$ cat src/rtl/prio_encoder_rr.sv
// Masked priority encoder (MSB-first, LSB-first, round-robin) feeding a
// single-entry registered valid/ready output stage with one cycle of latency.
module prio_encoder_rr #(
  parameter int WIDTH  = 32,
  parameter int CODE_W = $clog2(WIDTH)
) (
  input  logic              clk,
  input  logic              rst_n,
  input  logic              in_valid,
  output logic              in_ready,
  input  logic [WIDTH-1:0]  in_data,
  input  logic [WIDTH-1:0]  in_mask,
  input  logic [1:0]        in_mode,
  output logic              out_valid,
  input  logic              out_ready,
  output logic [CODE_W-1:0] out_code,
  output logic [WIDTH-1:0]  out_onehot,
  output logic              out_found
);

  localparam logic [CODE_W-1:0] LAST_IDX = CODE_W'(WIDTH - 1);
  localparam logic [WIDTH-1:0]  ONE_HOT0 = {{(WIDTH-1){1'b0}}, 1'b1};

  function automatic logic [CODE_W-1:0] lowest_idx(input logic [WIDTH-1:0] v);
    logic [CODE_W-1:0] r;
    r = '0;
    for (int i = WIDTH - 1; i >= 0; i--) begin
      if (v[i]) r = CODE_W'(i);
    end
    return r;
  endfunction

  function automatic logic [CODE_W-1:0] highest_idx(input logic [WIDTH-1:0] v);
    logic [CODE_W-1:0] r;
    r = '0;
    for (int i = 0; i < WIDTH; i++) begin
      if (v[i]) r = CODE_W'(i);
    end
    return r;
  endfunction

  logic              vld_p0;
  logic              found_p0;
  logic [CODE_W-1:0] code_p0;
  logic [WIDTH-1:0]  onehot_p0;
  logic [CODE_W-1:0] rr_ptr;

  logic              accept;
  logic              found;
  logic              mode_rr;
  logic [WIDTH-1:0]  eff;
  logic [WIDTH-1:0]  eff_hi;
  logic [CODE_W-1:0] sel_code;
  logic [WIDTH-1:0]  sel_onehot;

  assign in_ready = !vld_p0 || out_ready;
  assign accept   = in_valid && in_ready;
  assign eff      = in_data & ~in_mask;
  assign found    = |eff;
  assign mode_rr  = (in_mode == 2'b10);

  always_comb begin
    eff_hi     = '0;
    sel_code   = '0;
    sel_onehot = '0;
    for (int i = 0; i < WIDTH; i++) begin
      eff_hi[i] = eff[i] && (i >= int'(rr_ptr));
    end
    case (in_mode)
      2'b01:   sel_code = lowest_idx(eff);
      // Round-robin: first set bit at or above the pointer, else wrap to the lowest.
      2'b10:   sel_code = (|eff_hi) ? lowest_idx(eff_hi) : lowest_idx(eff);
      default: sel_code = highest_idx(eff);
    endcase
    if (found) sel_onehot = ONE_HOT0 << sel_code;
  end

  // Stage p0: result register, loaded on accept, held under backpressure.
  always_ff @(posedge clk or negedge rst_n) begin
    if (!rst_n) begin
      vld_p0    <= 1'b0;
      found_p0  <= 1'b0;
      code_p0   <= '0;
      onehot_p0 <= '0;
      rr_ptr    <= '0;
    end else if (accept) begin
      vld_p0    <= 1'b1;
      found_p0  <= found;
      code_p0   <= sel_code;
      onehot_p0 <= sel_onehot;
      if (mode_rr && found) begin
        rr_ptr <= (sel_code == LAST_IDX) ? '0 : sel_code + CODE_W'(1);
      end
    end else if (out_ready) begin
      vld_p0 <= 1'b0;
    end
  end

  assign out_valid  = vld_p0;
  assign out_found  = found_p0;
  assign out_code   = code_p0;
  assign out_onehot = onehot_p0;

endmodule

$ cat config.mk
export PLATFORM = ihp-sg13g2
export DESIGN_NAME = prio_encoder_rr
export DESIGN_NICKNAME = d
export VERILOG_FILES = /design/src/rtl/prio_encoder_rr.sv
export SDC_FILE = /design/constraint.sdc
export NUM_CORES = 1
export LEC_CHECK = 0
export BUFFER_PORTS_ARGS = -buffer_cell sg13g2_buf_4
export CORE_ASPECT_RATIO = 1.5
export CORE_UTILIZATION = 37
export DETAILED_ROUTE_END_ITERATION = 10
export GPL_TIMING_DRIVEN = 0
export SYNTH_ARGS = -nofsm -noshare
export SYNTH_HDL_FRONTEND = slang
export SYNTH_SLANG_ARGS = --single-unit
$ cat constraint.sdc
create_clock -name clk -period 2.75 [get_ports clk]
set_input_delay 0.275 -clock clk [delete_from_list [all_inputs] [get_ports clk]]
set_output_delay 0.275 -clock clk [all_outputs]
set_load 0.05 [all_outputs]
==> results of run 1 <==
[logic make-up (layout without fill, tap and decap cells)]
kind of cell              Yosys count  after routing  synth area share
and+or+nand+nor                   286            286             0.350
AOI/OAI and AO/OA                 186            186             0.262
buffers and inverters              49            201            0.0926
DFF                                44             44             0.291
xor gates and xnor gates            1              1           0.00196
muxes                               1              1           0.00245
[state kept, by name, summed over array words and instances (netlist names)]
name and count:
out_valid 1, out_found 1, rr_ptr 5, out_code 5
out_onehot 32
[final timing paths]
| check | from | end | cells past startpoint |
|---|---|---|---|
| min | in_valid | out_valid | 2 |
| max | rr_ptr[1] | out_onehot[20] | 15 |
| min in group asynchronous | rst_n | out_onehot[22] | 2 |
| max reg2reg | rr_ptr[1] | out_onehot[20] | 15 |
| max in group asynchronous | rst_n | out_onehot[1] | 4 |
| min reg2reg | out_onehot[21] | out_onehot[21] | 2 |
[per-layer routing]
metal | track usage | vias up | part of all wire
Metal5 | 0 | - | 0.00057
Metal4 | 0.00547 | 4 | 0.093
Metal3 | 0.115 | 285 | 0.39
Metal2 | 0.251 | 2274 | 0.52
Metal1 | - | 2374 | -
[worst max-delay path, delay by kind of cell (launching register included)]
family	cells	cell delay [ns]
simple gates	6	1.01
flops	1	0.23
compound gates	4	0.65
buf+inv	5	0.56
[cell usage after synthesis, types with 3 or more instances]
| cell | count | area, sq um |
|---|---|---|
| buf_4 | 7 | 102 |
| nor2b_1 | 31 | 281 |
| buf_8 | 5 | 118 |
| buf_16 | 5 | 227 |
| nand2b_1 | 36 | 327 |
| or3_1 | 5 | 63.5 |
| inv_1 | 9 | 49.0 |
| nor2_1 | 28 | 203 |
| or2_2 | 4 | 43.5 |
| nor4_1 | 22 | 240 |
| o21ai_1 | 77 | 699 |
| or2_1 | 4 | 36.3 |
| a21oi_1 | 44 | 399 |
| nand3_1 | 24 | 218 |
| nor3_1 | 10 | 90.7 |
| buf_2 | 9 | 81.6 |
| dfrbpq_1 | 44 | 2160 |
| a22oi_1 | 13 | 141 |
| and2_1 | 17 | 154 |
| a21o_1 | 30 | 381 |
| a21oi_2 | 3 | 43.5 |
| or4_1 | 4 | 58.1 |
| nand4_1 | 11 | 120 |
| nor3_2 | 3 | 49.0 |
| buf_1 | 11 | 79.8 |
| a221oi_1 | 19 | 276 |
| nand2_1 | 74 | 537 |
[final cells by class]
type | instances | share of cell area
inverter | 11 | 0.00671
multi-input combinational | 474 | 0.483
timing repair buffer | 139 | 0.192
buffer | 38 | 0.0658
sequential | 44 | 0.228
clock buffer | 9 | 0.0224
clock inverter | 4 | 0.00230
[power breakdown]
part           internal (mW)  switching [mW]
logic                  0.530           0.739
registers              0.977          0.0395
clock network          0.245           0.158
[what timing repair did]
action | in CTS | in global routing
gates resized for setup | 2 | 5
setup buffers | 0 | 2
pin swaps | 0 | 3
endpoints found under the setup margin | 11 | 27
gates cloned | 0 | 0
[stage by stage]
| stage | area [sq um] | hold WS (ns) | setup slack, ns |
|---|---|---|---|
| finish | 9460 | 0.273 | 0.167 |
| global route | 9460 | 0.268 | 0.00173 |
| CTS | 9430 | 0.265 | 0.0676 |
| detailed placement | 9190 | 0.280 | -0.0717 |
| global placement | 8980 | 0.274 | 0.430 |
| floorplan | 7410 | 0.372 | 0.842 |
==> impl_metrics.yaml, run 1 <==
floorplan:
  core_sq_mm: 0.0196
  ioPinCount: 110
  rows: 45
  die_area_sq_mm: 0.0314
  tapcell.inserted: 0
  start_util: 0.378
  die_w_um: 151
  die_y_um: 208
detailed_routing:
  drtIter0Drc: 425
  vias: 4937
  postRouteAntennaNets: 0
  routed_wirelength_um: 21000
  route.detailed.drc: 0
  metal4_length_um: 1950
  routedWlPerCell_um: 29.2
  via_per_inst: 6.87
  route.metal3.wl_um: 8130
  drtPass1Iterations: 5
  wl_metal2_um: 10900
pwr:
  leakage_nw: 694
  power_density_mw_per_mm2: 284
  power.total_mw: 2.69
  ir_drop_mv: 6.51
synth:
  syn_area_per_cell_sq_um: 13.1
  syn_area_sq_mm: 0.00741
  syn_nets: 637
  yosysUniqueCellTypes: 39
  yosysWarnings: 1
  ys.flop_type: "dfrbpq_1"
  yosysSeqAreaShare: 0.291
  ys_ff_latch: 44
  syn_inst: 567
layout:
  fill_cells: 1216
  final_cell_mix: "buf_4 (117), o21ai_1 (77), nand2_1 (74)"
  drive_above_1_share: 0.238
  area_growth_pct: 27.7
  n_antenna_cell: 0
  fin_cells: 719
  fin_util: 0.483
  register_area_sq_mm: 0.00216
  finalNetCount: 787
  mostFrequentLayoutCell: "buf_4"
  multiInputGateArea_sq_mm: 0.00457
clocking:
  clock_path_buffers: 2
  clkTransAtPathRegs_ns: 0.03
  cts_tree: "done"
  cts_max_level: 3
  hold_buffers: 0
  cts-root-buf: "buf_8"
  clk_latency_ns: 0.17
  numCtsBuffers: 9
  cts.sinks: 44
job:
  max-cap-violations: 0
sta:
  relSlewSlack: 0.836
  layout_min_cycle_time_ns: 2.58
  worst_slew_pin_slew_ns: 0.412
  rsz0062_at_grt: "false"
  slew_violations: 0
  finalHoldViolations: 0
  setup_viol: 0
  fmax_mhz: 387
  tns_ns: 0
  finClkSkew_ns: 0.00334
  finalCritPeriodShare: 0.939
  drv_fanout: 0
grt:
  grt-ovfl-total: 0
  grt_max_degree: 9
  grt_pass1_wl_um: 31700
  grt.total_usage: 0.0891
  antenna_found_initial: 0
  grt_pass1_vias: 4672
critical_path:
  cp_common_cell: "o21ai_1"
  startpoint_type: "flip-flop"
  cpPeakStageDelay_ns: 0.23
  endpoint_kind: "flip-flop"
  r2r_slack_ns: 0.17
  path_class: "flip-flop to flip-flop"
  required_ns: 2.78
  worstPathCellList: "buf_16, buf_2, o21ai_1, o21ai_1, and4_1, nand3_1, nand3b_1, buf_4, or4_1, a21o_1, buf_8, buf_1, nor2_2, nand3_1, o21ai_1"
  cp_slowest_cell: "dfrbpq_1"
  critPathMaxFanout: 8
  arrival_ns: 2.62
status:
  status: "complete, no violations"
placed_design:
  gp_congestion: 0.549
  numPortBuffers: 108
  dp.cells: 704
  dpl.hpwl_um: 17900
min_path:
  min_path_type: "input port to flip-flop"
Power figures use the tool's default switching activity.
==> inputs of run 2 (changes only) <==
- CORE_MARGIN: default -> 22
==> run 2 against run 1 <==
Against the previous run: worst hold slack worse by 0.0043 ns; wire length is 1.4% higher; cell count is 0.56% higher; sequential share of layout area is 0.12 points lower; power hardly changed; non-clock buffer count is 4 higher; utilization is 0.26 points higher; critical path depth is 2 higher; largest power group unchanged; critical path type unchanged; final area is 0.54% higher.
==> impl_metrics.yaml, run 2 (synthesis gave the netlist of run 1 again) <==
sta:
  setup_slack_ns: 0.178
  finalHoldViolations: 0
  fmax_mhz: 389
  relSlewSlack: 0.833
  finClkSkew_ns: 0.00241
  worst_slew_pin_slew_ns: 0.419
  finalCritPeriodShare: 0.935
  drv_fanout: 0
  tns_ns: 0
  setup_viol: 0
  layout_min_cycle_time_ns: 2.57
  slew_violations: 0
grt:
  grt_pass1_wl_um: 32400
  antenna_found_initial: 0
  grt_max_degree: 9
  grt.total_usage: 0.0816
  grt_pass1_vias: 4731
  grt-ovfl-total: 0
layout:
  mostFrequentLayoutCell: "buf_4"
  multiInputGateArea_sq_mm: 0.00458
  n_antenna_cell: 0
  final_cell_mix: "buf_4 (118), o21ai_1 (77), nand2_1 (74)"
  fill_cells: 1216
  fin_util: 0.486
  finalNetCount: 791
  largest_reg_flops: 32
  area_growth_pct: 28.4
  drive_above_1_share: 0.242
  register_area_sq_mm: 0.00216
detailed_routing:
  drtPass1Iterations: 4
  vias: 4935
  route.detailed.drc: 0
  routed_wirelength_um: 21300
  routedWlPerCell_um: 29.4
  via_per_inst: 6.83
  drtIter0Drc: 377
  postRouteAntennaNets: 0
critical_path:
  worstPathCellList: "buf_16, buf_16, buf_1, nand4_1, buf_2, a21oi_2, nand2b_2, o21ai_1, o21ai_1, a221oi_1, a21o_1, buf_8, buf_1, nand3_1, buf_1, nor4_1, a21o_1"
  path_class: "flip-flop to flip-flop"
  cpPeakStageDelay_ns: 0.22
  regToRegStartpoint: "rr_ptr[4]"
  reg2reg_depth: 17
  startpoint_type: "flip-flop"
  endpoint_kind: "flip-flop"
  worst_r2r_endpoint: "out_onehot[11]"
  required_ns: 2.81
  r2r_slack_ns: 0.18
  critPathMaxFanout: 8
  arrival_ns: 2.63
  cp_slowest_cell: "a221oi_1"
  cp_common_cell: "buf_1"
floorplan:
  start_util: 0.378
  tapcell.inserted: 0
  die_w_um: 160
  rows: 45
  core_sq_mm: 0.0196
  ioPinCount: 110
  die_area_sq_mm: 0.0347
  die_y_um: 217
pwr:
  clkPwrFrac: 0.150
  leakage_nw: 690
  power.total_mw: 2.69
  power_density_mw_per_mm2: 283
  p_int_mw: 1.76
  combPwrFrac: 0.472
  seqPwrFrac: 0.378
  p_switching_uw: 932
  ir_drop_mv: 5.14
  sw_frac_of_total: 0.347
min_path:
  min_from: "in_valid"
  hold_end: "out_valid"
  hold_depth: 2
  min_path_type: "input port to flip-flop"
clocking:
  hold_buffers: 0
  clock_path_buffers: 2
  cts_max_level: 3
  clk_latency_ns: 0.17
  cts-root-buf: "buf_8"
  clkTransAtPathRegs_ns: 0.03
  numCtsBuffers: 9
  cts_tree: "done"
  cts.sinks: 44
placed_design:
  gp_congestion: 0.547
  numPortBuffers: 108
  pre_cts_ws_ns: -0.0794
  dpl.hpwl_um: 18200
status:
  status: "complete, no violations"
job:
  max-cap-violations: 0
run 2: through the flow:
| stage | cell area, sq um | instances | hold slack, ns |
|---|---|---|---|
| 3_5_place_dp | 9190 | 704 | 0.278 |
| 6_report | 9510 | 723 | 0.269 |
| 5_1_grt | 9510 | 723 | 0.255 |
| 4_1_cts | 9430 | 717 | 0.260 |
| 3_3_place_gp | 8980 | 675 | 0.274 |
| 2_1_floorplan | 7410 | 567 | 0.372 |
run 2: routing by layer:
layer,GRT usage,part of all wire,routed length [um]
Metal2,0.223,0.51,10800
Metal3,0.110,0.40,8500
Metal4,0.00820,0.093,1970
Metal5,0,0,0
run 2: worst max-delay path: cells and delay by family, from the launching register on:
family | cells | cell delay (ns)
AOI/OAI and AO/OA | 6 | 0.92
buffers and inverters | 7 | 0.82
DFF | 1 | 0.21
and+or+nand+nor | 4 | 0.50
run 2: timing repair:
| item | CTS | global route |
|---|---|---|
| setup endpoints to repair | 6 | 27 |
| setup buffers | 0 | 6 |
| gates cloned | 0 | 0 |
| resized for setup | 2 | 7 |
| pin swaps | 0 | 7 |
run 2: how the worst max path moves through the flow:
| stage | from | end | slack (ns) | cells past startpoint |
|---|---|---|---|---|
| 3_3_place_gp | in_data[8] | out_onehot[24] | 0.43 | 14 |
| 3_5_place_dp | rr_ptr[1] | out_onehot[9] | -0.08 | 16 |
| 2_1_floorplan | rr_ptr[1] | out_onehot[15] | 0.84 | 14 |
| 4_1_cts | rr_ptr[0] | out_onehot[7] | 0.05 | 16 |
| 5_1_grt | rr_ptr[3] | out_onehot[9] | -0.01 | 17 |
| 6_report | rr_ptr[4] | out_onehot[11] | 0.18 | 17 |
run 2: power by group through the flow:
stage	Clock, mW	Sequential (mW)	Combinational, mW
6_report	0.403	1.02	1.27
5_1_grt	0.439	1.02	1.37
4_1_cts	0.410	1.02	1.24
3_5_place_dp	0	1.02	1.23
3_3_place_gp	0	1.02	1.18
2_1_floorplan	0	1.11	0.742
run 2: final cells by class:
cell class	count	share of cell area
multi-input cells	474	0.482
clock inverters	4	0.00229
flip-flops and latches	44	0.227
clock buffers	9	0.0223
repair buffers	143	0.195
plain buffers	38	0.0654
inverters	11	0.00686
==> inputs of run 3 (changes only) <==
- PLACE_DENSITY_LB_ADDON: default -> 0.15
==> run 3 against run 2 <==
Against the previous run: clock power about the same; via count about the same; final area down 0.27%; largest cell class unchanged; highest routed layer is now Metal5.
==> impl_metrics.yaml, run 3 (synthesis gave the netlist of run 1 again) <==
sta:
  setup_viol: 0
  finalCritPeriodShare: 0.924
  slew_violations: 0
  worst_slew_pin_slew_ns: 0.424
  relSlewSlack: 0.831
  drv_fanout: 0
  rsz0062_at_grt: "false"
  finClkSkew_ns: 0.00293
  fmax_mhz: 394
  worst_hold_slack_ns: 0.270
  finalHoldViolations: 0
  layout_min_cycle_time_ns: 2.54
  tns_ns: 0
min_path:
  hold_depth: 2
  min_path_type: "input port to flip-flop"
clocking:
  cts_max_level: 3
  clock_path_buffers: 2
  clk_latency_ns: 0.17
  cts_tree: "done"
  cts-root-buf: "buf_8"
  clkTransAtPathRegs_ns: 0.03
  cts.sinks: 44
  numCtsBuffers: 9
detailed_routing:
  drtPass1Iterations: 5
  route.detailed.drc: 0
  vias: 4933
  postRouteAntennaNets: 0
  route.metal3.wl_um: 8820
  via_per_inst: 6.84
  routedWlPerCell_um: 29.8
  drtIter0Drc: 402
  metal4_length_um: 1440
  wl_metal2_um: 11200
  routed_wirelength_um: 21500
critical_path:
  path_class: "flip-flop to flip-flop"
  reg2reg_depth: 16
  startpoint: "rr_ptr[3]"
  required_ns: 2.81
  regToRegStartpoint: "rr_ptr[3]"
  arrival_ns: 2.60
  r2r_slack_ns: 0.21
  startpoint_type: "flip-flop"
  endpoint_kind: "flip-flop"
  critPathMaxFanout: 8
  worst_r2r_endpoint: "out_onehot[9]"
  endpoint: "out_onehot[9]"
pwr:
  power_density_mw_per_mm2: 284
  power.total_mw: 2.69
  ir_drop_mv: 4.13
  leakage_nw: 687
placed_design:
  numPortBuffers: 108
  dpl.hpwl_um: 18300
  placed_cell_area_sq_mm: 0.00919
  gp_congestion: 0.559
layout:
  area_growth_pct: 28.1
  fill_cells: 1227
  final_area_sq_mm: 0.00949
  fin_util: 0.484
  finalNetCount: 789
  largest_reg_flops: 32
  final_cell_mix: "buf_4 (118), o21ai_1 (77), nand2_1 (74)"
  n_antenna_cell: 0
  mostFrequentLayoutCell: "buf_4"
  drive_above_1_share: 0.240
floorplan:
  die_area_sq_mm: 0.0347
  ioPinCount: 110
  die_y_um: 217
  rows: 45
  core_sq_mm: 0.0196
  start_util: 0.378
  tapcell.inserted: 0
  die_w_um: 160
grt:
  antenna_found_initial: 0
  grt_pass1_wl_um: 32800
  grt_max_degree: 9
  grt_pass1_vias: 4815
  grt.total_usage: 0.0832
  grt-ovfl-total: 0
job:
  max-cap-violations: 0
status:
  status: "complete, no violations"
[run 3: cell types whose count changed in the layout (fill, tap and decap cells not counted), sizes merged]
cell / previous run / this run
buf: 189 / 187
[run 3: how the worst min path moves through the flow]
stage                  end   startpoint  slack (ns)
6_report         out_valid     in_valid        0.27
3_3_place_gp   out_code[0]  out_code[0]        0.27
3_5_place_dp   out_code[0]  out_code[0]        0.28
4_1_cts          out_valid     in_valid        0.26
5_1_grt          out_valid     in_valid        0.26
2_1_floorplan  out_code[0]        rst_n        0.37
[run 3: power breakdown]
part / internal [mW] / total [mW] / switching, mW
Clock: 0.245 / 0.404 / 0.159
Combinational: 0.533 / 1.27 / 0.740
Sequential: 0.977 / 1.02 / 0.0383
[run 3: layer usage]
layer,part of all wire,global-route usage,up-vias
Metal1,-,-,2386
Metal2,0.52,0.227,2329
Metal3,0.41,0.116,216
Metal4,0.067,0.00391,2
Metal5,0.00037,0,-
[run 3: layout make-up]
cell class / count / area, sq um / share of cell area
sequential: 44 / 2160 / 0.227
multi-input combinational: 474 / 4580 / 0.482
inverter: 11 / 65.3 / 0.00688
timing repair buffer: 141 / 1840 / 0.193
clock buffer: 9 / 212 / 0.0224
clock inverter: 4 / 21.8 / 0.00229
buffer: 38 / 622 / 0.0656
[run 3: stage by stage]
step / instances / setup slack, ns
5_1_grt: 721 / 0.0122
2_1_floorplan: 567 / 0.842
6_report: 721 / 0.209
4_1_cts: 717 / 0.0921
3_3_place_gp: 675 / 0.408
3_5_place_dp: 704 / -0.0748
[run 3: what timing repair did]
action,4_1_cts,5_1_grt
pin swaps,0,5
resized for setup,2,7
endpoints found under the setup margin,8,27
hold endpoints to repair,0,0
hold buffers,0,0
setup buffers,0,4
[run 3: worst max-delay path, cell delays in order, from the launching register on]
cell,delay [ns]
dfrbpq_1,0.22
buf_4,0.13
buf_1,0.19
buf_2,0.14
buf_2,0.15
nand2_1,0.10
a21oi_1,0.12
o21ai_1,0.09
a221oi_1,0.21
or3_1,0.16
a221oi_1,0.11
or3_1,0.19
buf_8,0.09
buf_8,0.07
buf_1,0.14
nor4_1,0.18
a21o_1,0.11
